$ cat src/rtl/br_pkg.sv
// Shared types for the branch resolver: the predictor-update packet,
// the shadow-pipeline slot and a saturating-increment helper.
package br_pkg;

    localparam int INDEX_W_DEF = 6;
    localparam int TAG_W_DEF   = 30 - INDEX_W_DEF;

    // One predictor-update entry as it travels through the update FIFO.
    typedef struct packed {
        logic [INDEX_W_DEF-1:0] index;
        logic [TAG_W_DEF-1:0]   tag;
        logic [31:0]            target;
        logic                   taken;
    } upd_pkt_t;

    // Prediction made at fetch, carried alongside the instruction.
    typedef struct packed {
        logic        pred_taken;
        logic [31:0] pred_pc;
    } shadow_slot_t;

    localparam shadow_slot_t SLOT_EMPTY = '{pred_taken: 1'b0, pred_pc: 32'd0};

    // Increment that sticks at all-ones instead of wrapping.
    function automatic logic [31:0] sat_inc(input logic [31:0] value);
        return (value == 32'hFFFF_FFFF) ? value : value + 32'd1;
    endfunction

endpackage

$ cat src/rtl/br_upd_fifo.sv
// Show-ahead FIFO for predictor-update packets. The head entry is presented
// with valid/ready; a push into a full FIFO without a simultaneous pop is
// dropped and latches a sticky overflow flag. DEPTH must be a power of two
// (>= 2) so the pointers wrap by natural overflow.
module br_upd_fifo
    import br_pkg::*;
#(
    parameter int DEPTH = 2
) (
    input  logic     clk,
    input  logic     rst,
    input  logic     push,
    input  upd_pkt_t push_data,
    input  logic     pop_ready,
    output logic     valid,
    output upd_pkt_t head,
    output logic     full,
    output logic     empty,
    output logic     overflow
);

    localparam int PTR_W = $clog2(DEPTH);

    upd_pkt_t         store_reg [DEPTH];
    logic [PTR_W-1:0] wr_ptr_reg;
    logic [PTR_W-1:0] rd_ptr_reg;
    logic [PTR_W:0]   count_reg;
    logic             overflow_reg;

    logic pop_en;
    logic push_en;

    assign empty    = (count_reg == '0);
    assign full     = (count_reg == (PTR_W + 1)'(DEPTH));
    assign valid    = ~empty;
    assign head     = store_reg[rd_ptr_reg];
    assign overflow = overflow_reg;

    // A pop needs a valid head; a push into a full FIFO only fits if the head leaves.
    assign pop_en  = pop_ready & ~empty;
    assign push_en = push & (~full | pop_en);

    // Payload storage: written on accepted pushes only, no reset needed.
    always_ff @(posedge clk) begin
        if (push_en) begin
            store_reg[wr_ptr_reg] <= push_data;
        end
    end

    // Pointers, occupancy and sticky overflow; reset discards in-flight entries.
    always_ff @(posedge clk) begin
        if (rst) begin
            wr_ptr_reg   <= '0;
            rd_ptr_reg   <= '0;
            count_reg    <= '0;
            overflow_reg <= 1'b0;
        end else begin
            if (push_en) begin
                wr_ptr_reg <= wr_ptr_reg + PTR_W'(1);
            end
            if (pop_en) begin
                rd_ptr_reg <= rd_ptr_reg + PTR_W'(1);
            end
            case ({push_en, pop_en})
                2'b10:   count_reg <= count_reg + (PTR_W + 1)'(1);
                2'b01:   count_reg <= count_reg - (PTR_W + 1)'(1);
                default: count_reg <= count_reg;
            endcase
            if (push && full && !pop_en) begin
                overflow_reg <= 1'b1;
            end
        end
    end

endmodule

$ cat src/rtl/branch_resolver.sv
// Branch resolver: carries fetch-time predictions through a shadow
// ID/EX/MEM pipeline, compares them with the actual outcome in MEM,
// redirects and flushes on a mispredict with zero latency, and queues a
// predictor update for every resolved branch.
// Optional statistics counters are enabled by defining BR_RESOLVER_STATS_EN.
module branch_resolver
    import br_pkg::*;
#(
    parameter int FIFO_DEPTH = 2,
    parameter int INDEX_W    = INDEX_W_DEF
) (
    input  logic                  clk_i,
    input  logic                  rst_i,
    input  logic [31:0]           pc_if_i,
    input  logic                  pred_taken_if_i,
    input  logic [31:0]           pred_pc_if_i,
    input  logic                  stall_i,
    input  logic                  branch_mem_i,
    input  logic                  br_sel_mem_i,
    input  logic [31:0]           alu_data_mem_i,
    input  logic [31:0]           pc_four_mem_i,
    output logic                  redirect_o,
    output logic [31:0]           redirect_pc_o,
    output logic                  flush_o,
    output logic                  upd_valid_o,
    input  logic                  upd_ready_i,
    output logic [INDEX_W-1:0]    upd_index_o,
    output logic [30-INDEX_W-1:0] upd_tag_o,
    output logic [31:0]           upd_target_o,
    output logic                  upd_taken_o,
    output logic                  overflow_o,
    output logic [31:0]           branch_cnt_o,
    output logic [31:0]           mispred_cnt_o
);

    shadow_slot_t id_reg;
    shadow_slot_t ex_reg;
    shadow_slot_t mem_reg;

    logic        resolve;
    logic        mispredict;
    logic [31:0] mem_pc;
    upd_pkt_t    push_pkt;
    upd_pkt_t    head_pkt;
    logic        fifo_full;
    logic        fifo_empty;

    // The fetch PC itself is not needed: MEM supplies PC+4 for the same instruction.
    logic unused_bits;
    assign unused_bits = ^{pc_if_i, mem_pc[1:0], fifo_full, fifo_empty};

    assign resolve = branch_mem_i & ~stall_i;
    assign mem_pc  = pc_four_mem_i - 32'd4;

    // Taken: wrong if predicted not-taken or predicted a different target.
    // Not taken: wrong only if it was predicted taken.
    always_comb begin
        mispredict = 1'b0;
        if (resolve) begin
            if (br_sel_mem_i) begin
                mispredict = ~mem_reg.pred_taken | (mem_reg.pred_pc != alu_data_mem_i);
            end else begin
                mispredict = mem_reg.pred_taken;
            end
        end
    end

    assign redirect_o    = mispredict;
    assign flush_o       = mispredict;
    assign redirect_pc_o = mispredict ? (br_sel_mem_i ? alu_data_mem_i : pc_four_mem_i) : 32'd0;

    // Shadow pipeline: advance when not stalled; on a mispredict the younger
    // (flushed) slots lose their taken prediction and ID takes a bubble.
    always_ff @(posedge clk_i) begin
        if (rst_i) begin
            id_reg  <= SLOT_EMPTY;
            ex_reg  <= SLOT_EMPTY;
            mem_reg <= SLOT_EMPTY;
        end else if (!stall_i) begin
            if (mispredict) begin
                id_reg  <= SLOT_EMPTY;
                ex_reg  <= '{pred_taken: 1'b0, pred_pc: id_reg.pred_pc};
                mem_reg <= '{pred_taken: 1'b0, pred_pc: ex_reg.pred_pc};
            end else begin
                id_reg  <= '{pred_taken: pred_taken_if_i, pred_pc: pred_pc_if_i};
                ex_reg  <= id_reg;
                mem_reg <= ex_reg;
            end
        end
    end

    // Index and tag together always span PC[31:2]; the FIFO only carries
    // them, so the 30-bit pair is filled as one vector and split by INDEX_W.
    always_comb begin
        push_pkt = '0;
        {push_pkt.index, push_pkt.tag} = {mem_pc[INDEX_W+1:2], mem_pc[31:INDEX_W+2]};
        push_pkt.target = alu_data_mem_i;
        push_pkt.taken  = br_sel_mem_i;
    end

    br_upd_fifo #(
        .DEPTH(FIFO_DEPTH)
    ) u_upd_fifo (
        .clk      (clk_i),
        .rst      (rst_i),
        .push     (resolve),
        .push_data(push_pkt),
        .pop_ready(upd_ready_i),
        .valid    (upd_valid_o),
        .head     (head_pkt),
        .full     (fifo_full),
        .empty    (fifo_empty),
        .overflow (overflow_o)
    );

    assign {upd_index_o, upd_tag_o} = {head_pkt.index, head_pkt.tag};
    assign upd_target_o = head_pkt.target;
    assign upd_taken_o  = head_pkt.taken;

`ifdef BR_RESOLVER_STATS_EN
    logic [31:0] branch_cnt_reg;
    logic [31:0] mispred_cnt_reg;

    // Saturating counts of resolved branches and mispredicts.
    always_ff @(posedge clk_i) begin
        if (rst_i) begin
            branch_cnt_reg  <= 32'd0;
            mispred_cnt_reg <= 32'd0;
        end else begin
            if (resolve) begin
                branch_cnt_reg <= sat_inc(branch_cnt_reg);
            end
            if (mispredict) begin
                mispred_cnt_reg <= sat_inc(mispred_cnt_reg);
            end
        end
    end

    assign branch_cnt_o  = branch_cnt_reg;
    assign mispred_cnt_o = mispred_cnt_reg;
`else
    assign branch_cnt_o  = 32'd0;
    assign mispred_cnt_o = 32'd0;
`endif

endmodule

$ cat config.mk
export PLATFORM = asap7
export DESIGN_NAME = branch_resolver
export DESIGN_NICKNAME = d
export VERILOG_FILES = /design/src/rtl/br_pkg.sv /design/src/rtl/br_upd_fifo.sv /design/src/rtl/branch_resolver.sv
export SDC_FILE = /design/constraint.sdc
export NUM_CORES = 1
export LEC_CHECK = 0
export BUFFER_PORTS_ARGS = -buffer_cell BUFx2_ASAP7_75t_R
export CORE_MARGIN = 1.5
export CORE_UTILIZATION = 56
export CORNER = TC
export DETAILED_ROUTE_END_ITERATION = 16
export MAX_ROUTING_LAYER = M5
export PLACE_DENSITY = 0.82
export SLEW_MARGIN = 10
export SYNTH_ARGS = -nofsm -noshare
export SYNTH_HDL_FRONTEND = slang
export SYNTH_SLANG_ARGS = --single-unit
export TNS_END_PERCENT = 1
$ cat constraint.sdc
# times in ps, capacitances in fF
create_clock -name clk_i -period 360 [get_ports clk_i]
set_input_delay 18 -clock clk_i [delete_from_list [all_inputs] [get_ports clk_i]]
set_output_delay 18 -clock clk_i [all_outputs]
set_load 0.5 [all_outputs]
Word level (Yosys, flattened, before mapping)
Memory sizes are Yosys's and may differ from the RTL's. A register that Yosys moved wholly into a read port is not among the register bits. Index checks and enable logic that the tools add are counted.

Equal/unequal tests: 4. Reductions and logical operators: 5. Add/subtract/negate cells: 5. Bitwise operators: 9. Mux-type cells: 12.

Operators with widths (number): 2-to-1 mux 33 bit (3); 2-to-1 mux 32 bit (2); inequality test 32 bit (1); subtractor 32 x 3 -> 32 bit, second input constant (1); 2-to-1 mux 1 bit (6); equality test 2 bit, second input constant (2); inverter 1 bit (4); case mux 2 bit (2 select lines) (1); AND 1 bit (3); adder 1 bit, second input constant (2); adder 2 x 1 -> 2 bit, second input constant (1); equality test 2 x 1 -> 1 bit, second input constant (1); logical AND 1 bit (2); zero test 2 bit (1); bitwise OR 1 bit (2); nonzero test 2 bit (1); subtractor 2 x 1 -> 2 bit, second input constant (1); zero test 1 bit (1).

Word-level logic and storage cells: 46. Input port bits: 135. Memories: 1. Register bits after elaboration: 104. Output and inout port bits: 163. Memory bits (writable): 126.

Memory list: u_upd_fifo.store_reg (depth 2, bits a word 63, read ports 1, clocked after Yosys merged registers in 1, wr ports 1, RTL line br_upd_fifo.sv:24) `upd_pkt_t store_reg [DEPTH];`.

Logic depth before layout (Yosys ltp)
Gate-level depths: netlist of run 1.

Depth after elaboration: 7. Depth in mapped cells: 8. Mapped depth without buffers: 5.

Hierarchy
From an unflattened synthesis of run 1, not the netlist that was laid out.

Cell total of the unflattened synthesis: 1478. Area, all modules: 181.667 um^2.

Modules (own cells, without submodules): branch_resolver (area an instance 96.534 um^2, instances 1, cells an instance 825, sequential area each 28.868 um^2); br_upd_fifo (area an instance 85.133 um^2, instances 1, cells an instance 653, sequential area each 38.491 um^2).

Least setup slack after synthesis of run 1
OpenSTA, ideal clock, no wires.

Path kind: register -> output. Start: register mem_reg[21] (netlist bit). End: output redirect_o. Data required time: 342.0 ps. Arrival: 304.9 ps. Buffers on the path: 2. Setup slack: 37.1 ps. Cell stages (with the launch flop): 8. Path through: DFFHQNx1 -> XNOR2x2 -> OR4x1 -> OR5x1 -> OR4x1 -> BUFx2 -> AND2x2 -> BUFx2.

Word-level cells in the longest chain between the ends: 4.

Ends and longest elaborated chain: from (decl) (RTL line branch_resolver.sv:38) `shadow_slot_t mem_reg;`; from (signal assigned) (RTL line branch_resolver.sv:83) `mem_reg <= '{pred_taken: 1'b0, pred_pc: ex_reg.pred_pc};`; from (signal assigned) (RTL line branch_resolver.sv:87) `mem_reg <= ex_reg;`; inequality test 32 bit (RTL line branch_resolver.sv:61) `mispredict = ~mem_reg.pred_taken | (mem_reg.pred_pc != alu_data_mem_i);`; bitwise OR 1 bit (RTL line branch_resolver.sv:61); 2-to-1 mux 1 bit (RTL line branch_resolver.sv:60) `if (br_sel_mem_i) begin`; 2-to-1 mux 1 bit (RTL line branch_resolver.sv:59) `if (resolve) begin`; to (decl) (RTL line branch_resolver.sv:22) `output logic redirect_o,`.

No other way between the ends.

==> impl_metrics.toml, run 1 <==
[timing]
relSlewSlack_pct = -5.910
whs_ps = 4.005
fin_crit_sh_pct = 118.6
setup_slack_ps = -67.13
final_max_slew_viol_count = 58
rsz0062_at_grt = "yes"
final.setup.tns_ps = -4129
tightest_slew_ps = 338.9
skew_ps = 8.838
finalSetupViolCount = 84
period_minus_slack_ps = 427.1
final_hold_viol_count = 0
max_freq_mhz = 2341

[place]
place_ws_ps = 35.09
port_buffers = 201
dpl_cell_area_um2 = 188.8
place_congestion = 0.6487
place_inst = 1701
place_hpwl_um = 2810

[detailed_routing]
wl_per_cell_um = 2.104
drt_iter0_drc = 362
dr.pass1.iters = 4
viasPerCell = 7.123
drc = 0
wl_um = 4314
route.vias.total = 14600
drtAntennaViolNets = 0

[critical_path]
cp-start-kind = "flop"
critical_path_arrival_ps = 409
cp-endpoint = "upd_target_o[17]"
endpoint_kind = "output pin"
critical_path_peak_fanout = 126
critPathRequiredTime_ps = 342
worstRegToRegCells = 8
crit_type = "flop to output pin"
r2r-end = "id_reg[10]$_SDFFE_PP0N_"
rrSetupSlack_ps = 15
worst_r2r_startpoint = "mem_reg[27]$_SDFFE_PP0N_"

[synthesis]
synth_compound_area_share_pct = 22.90
synth_top_area_share_pct = 37.94
synth_area_per_cell_um2 = 0.1219
synthTopCellsByArea = "DFFHQNx1, NAND2x1, OA21x2, BUFx2, AND2x2"
syn_inst = 1457
synthAdderAreaFrac_pct = 0
synthXorXnorAreaFrac_pct = 3.391
ys_ff_latch = 231
synth_comb_area_leader = "simple AND/OR/NAND/NOR gates"
ys_seq_area_share_pct = 37.94
synth_simple_gate_area_share_pct = 25.09
syn-cell-area_um2 = 177.6
synth_cell_types = 32
yosys.area.top_type = "DFFHQNx1"
yosys_warnings = 1

[cells_and_area]
final_cell_mix = "BUFx2, DFFHQNx1, NAND2x1"
fin_cells = 2050
final_common_cell = "BUFx2"
post-route-cell-area_um2 = 218.5
diodes = 0
final_util_pct = 70.07
area_delta_synth_final_pct = 23.05
largest_reg_flops = 126
drive_gt1_share_pct = 50.05
final_net_count = 2036

[global_route]
grt_max_degree = 160
grt_usage_pct = 14.92
grt-ovfl-total = 0
grt_pass1_vias = 13210
grt_pass1_wl_um = 6582

[pwr]
powerDensity_nw_per_um2 = 9978
peakVddDrop_v = 0.004197
total_power_mw = 2.180
p_leak_nw = 187.9

[clock_network]
cts_tree = "done"
cts_root_buf = "BUFx4"
numCtsBuffers = 27
clk_latency_ps = 102
clock_path_buffers = 3
clock-sinks = 231
clkTransAtPathRegs_ps = 16
htreeDepth = 1

[die]
fp.dieH_um = 20.81
initial_core_util_pct = 56.95
core_um2 = 311.8
dieArea_um2 = 432.9
dieWidth_um = 20.81
rows = 65
io_pins = 298

[min_path]
hold_path.class = "primary input to flop"
worstHoldPathCells = 5

[run_status]
status = "finished with violations"
violations = "max-slew violations, negative setup slack"

[job]
maxCapViolations = 0
how the worst min path moves through the flow:
stage	from	endpoint	slack, ps
2_1_floorplan	pc_four_mem_i[29]	u_upd_fifo.store_reg[0][54]$_DFFE_PP_	24
3_5_place_dp	pc_four_mem_i[29]	u_upd_fifo.store_reg[0][54]$_DFFE_PP_	50
4_1_cts	pc_four_mem_i[15]	u_upd_fifo.store_reg[0][41]$_DFFE_PP_	0.1
6_report	alu_data_mem_i[24]	u_upd_fifo.store_reg[0][25]$_DFFE_PP_	4
3_3_place_gp	pc_four_mem_i[29]	u_upd_fifo.store_reg[0][54]$_DFFE_PP_	49
5_1_grt	alu_data_mem_i[24]	u_upd_fifo.store_reg[0][25]$_DFFE_PP_	-0.02
cell type report:
cell class	count	area [um^2]
inverter	139	6.094
timing repair buffer	526	39.73
fill	1468	93.31
multi-input combinational	912	91.34
tap	130	3.791
clock buffer	46	6.867
sequential	231	67.39
clock inverter	2	0.4666
tie	64	2.799
synth_stat cells:
cell and n:
AND2x2 123, AND3x1 44, AND4x1 3, AND5x1 36, AO21x1 103, AO221x1 1
AO22x1 39, AOI211x1 1, AOI21x1 11, AOI22x1 2, BUFx2 171, BUFx3 1
BUFx6f 2, DFFHQNx1 231, INVx1 139, NAND2x1 180, NAND3x1 1, NOR2x1 47
NOR3x1 1, OA211x2 68, OA21x2 150, OAI21x1 7, OAI22x1 4, OR2x2 11
OR3x1 14, OR3x2 1, OR4x1 21, OR5x1 7, TIELOx1 1, XNOR2x1 6
XNOR2x2 12, XOR2x2 19
power breakdown:
part / total [mW] / switching (mW) / internal [mW]
sequential: 0.995 / 0.0661 / 0.929
combinational: 0.552 / 0.228 / 0.324
clock: 0.633 / 0.275 / 0.358
total: 2.18 / 0.569 / 1.61
logic make-up after synthesis:
group	Yosys count
AND/OR/NAND/NOR	489
AO/OA/AOI/OAI	386
buffers and inverters	313
flip-flops	231
XOR/XNOR	37
other	1
timing repair:
action                                  in CTS  in global routing
hold endpoints to repair                   176                 14
endpoints found under the setup margin      34                 87
pin swaps                                    0                  2
setup buffers                                5                  2
resized for setup                            1                  6
hold buffers                               284                 10
metal layers:
layer | vias up | routed length (um) | global-route usage, %
M3 | 1088 | 2071 | 23.46
M6 | 0 | 0 | -
M2 | 7678 | 1535 | 26.38
M5 | 0 | 220 | 3.633
M7 | - | 0 | -
M1 | 5628 | - | -
M4 | 208 | 486 | 2.134
critical path, cell delays in order (launching register included):
cell,delay (ps)
DFFHQNx3,73
BUFx16f,33
NAND2x1,48
OA21x2,30
BUFx2,20
No activity file was read; power rests on OpenSTA's default activity.
==> run 2, diff against run 1 <==
--- a/config.mk
+++ b/config.mk
@@ -6,12 +6,13 @@
 export NUM_CORES = 1
 export LEC_CHECK = 0
 export BUFFER_PORTS_ARGS = -buffer_cell BUFx2_ASAP7_75t_R
-export CORE_MARGIN = 1.5
+export CORE_ASPECT_RATIO = 0.5
+export CORE_MARGIN = 3
 export CORE_UTILIZATION = 56
 export CORNER = TC
 export DETAILED_ROUTE_END_ITERATION = 16
 export MAX_ROUTING_LAYER = M5
-export PLACE_DENSITY = 0.82
+export PLACE_DENSITY_LB_ADDON = 0.2
 export SLEW_MARGIN = 10
 export SYNTH_ARGS = -nofsm -noshare
 export SYNTH_HDL_FRONTEND = slang
==> run 2 against run 1 <==
Utilization decreased by 3.0 points. Critical path type unchanged. Maximum frequency increased by 5.1%. Wire length increased by 2.3%. Clock skew decreased by 2.3 ps. Cell area decreased by 6.3%. Non-clock buffer count decreased by 150. Sequential share of layout area increased by 2.1 points. Clock power decreased by 14%. Power decreased by 6.1%. Sequential cell count unchanged. Hold slack got worse by 0.86 ps. The flow still finishes with violations (max-slew violations, negative setup slack). Register-to-register slack improved by 29 ps.
==> impl_metrics.toml, run 2 (synthesis results as in run 1) <==
[detailed_routing]
dr.pass1.iters = 4
drtAntennaViolNets = 0
wl_per_cell_um = 2.377
wl_um = 4412
drt_iter0_drc = 367
drc = 0
viasPerCell = 7.187
route.vias.total = 13340

[critical_path]
critical_path_peak_fanout = 33
cp_num_cells = 7
crit_slowest_cell = "DFFHQNx1"
cp-start-kind = "flop"
max_stage_delay_ps = 57
cp_common_cell = "OR4x1"
worstRegToRegCells = 6
critical_path_arrival_ps = 388
crit_type = "flop to output pin"
critPathRequiredTime_ps = 342
crit_chain = "XNOR2x2 > OR4x1 > OR5x1 > OR4x1 > BUFx10 > AND3x1 > BUFx2"
crit_buf_inv = 2
endpoint_kind = "output pin"
crit_family = "simple AND/OR/NAND/NOR gates"

[timing]
finalSetupViolCount = 34
setup_slack_ps = -46.38
tightest_slew_ps = 364.5
rsz0062_at_grt = "yes"
fin_crit_sh_pct = 112.9
final.setup.tns_ps = -1431
relSlewSlack_pct = -13.90
max_freq_mhz = 2461
final_hold_viol_count = 0
period_minus_slack_ps = 406.4
skew_ps = 6.544
final_max_slew_viol_count = 63

[clock_network]
clock_path_buffers = 3
clkTransAtPathRegs_ps = 18
clock-sinks = 231
cts_root_buf = "BUFx8"
htreeDepth = 1
numCtsBuffers = 13
cts_tree = "done"
clk_latency_ps = 80

[cells_and_area]
area_delta_synth_final_pct = 15.24
final_cell_mix = "BUFx2, DFFHQNx1, NAND2x1"
drive_gt1_share_pct = 44.92
final_net_count = 1872
largest_reg_flops = 126
diodes = 0
final_util_pct = 67.07
final_common_cell = "BUFx2"

[global_route]
grt_usage_pct = 11.34
grt_max_degree = 166
grt_pass1_vias = 12230
grt-ovfl-total = 0
grt_pass1_wl_um = 6590

[die]
dieArea_um2 = 579.7
fp.dieH_um = 18.59
rows = 45
io_pins = 298
initial_core_util_pct = 58.20
core_um2 = 305.1
dieWidth_um = 31.18

[place]
place_hpwl_um = 3258
port_buffers = 201
place_congestion = 0.6474

[min_path]
worstHoldPathCells = 4
hold_path.class = "primary input to flop"

[pwr]
peakVddDrop_v = 0.004417
powerDensity_nw_per_um2 = 10000
p_leak_nw = 174.8
total_power_mw = 2.047

[job]
maxCapViolations = 0

[run_status]
violations = "max-slew violations, negative setup slack"
status = "finished with violations"
-- run 2: area by class of cell --
class / count / area (um^2)
tie: 64 / 2.799
clock inverter: 1 / 0.1021
inverter: 139 / 6.094
timing repair buffer: 376 / 28.71
clock buffer: 20 / 5.001
tap: 113 / 3.295
sequential: 231 / 67.39
fill: 1557 / 100.5
multi-input combinational: 912 / 91.23
-- run 2: metrics by stage --
stage | setup slack, ps | area, um^2 | cells | hold WS, ps
final | -46.38 | 204.6 | 1856 | 3.147
after global placement | 32.85 | 188.1 | 1680 | 48.92
after detailed placement | 31.31 | 188.1 | 1680 | 49.09
after floorplan | 37.10 | 180.3 | 1520 | 24.35
after CTS | -42.82 | 204.5 | 1854 | 0.1119
after global routing | -54.53 | 204.6 | 1856 | 0.01101
-- run 2: timing repair --
item	CTS	global route
setup buffers	4	1
pin swaps	1	0
endpoints found under the hold margin	151	1
hold buffers	149	1
resized for setup	3	0
endpoints found under the setup margin	34	34
-- run 2: tightest hold or removal path: stages --
cell    delay [ps]
BUFx2           15
BUFx2           22
BUFx2           21
AO21x1          20
-- run 2: power breakdown --
part | switching, mW | total [mW] | internal, mW | leakage [nW]
combinational | 0.216 | 0.508 | 0.292 | 115
clock | 0.254 | 0.545 | 0.291 | 7.77
sequential | 0.0664 | 0.994 | 0.927 | 52.5
-- run 2: path summary, 6_finish.rpt --
kind / from / to / slack [ps]
max: mem_reg[21]$_SDFFE_PP0N_ / redirect_pc_o[18] / -46
min: alu_data_mem_i[12] / u_upd_fifo.store_reg[0][13]$_DFFE_PP_ / 3
max reg2reg: mem_reg[28]$_SDFFE_PP0N_ / ex_reg[32]$_SDFFE_PP0N_ / 44
min reg2reg: u_upd_fifo.store_reg[1][54]$_DFFE_PP_ / u_upd_fifo.store_reg[1][54]$_DFFE_PP_ / 53
-- run 2: routing by layer --
layer / up-vias / GRT usage, % / wire length, um
M3: 836 / 18.54 / 2146
M1: 5289 / - / -
M7: - / - / 0
M2: 6941 / 17.80 / 1475
M5: 0 / 3.533 / 365
M4: 273 / 2.357 / 425
M6: 0 / - / 0
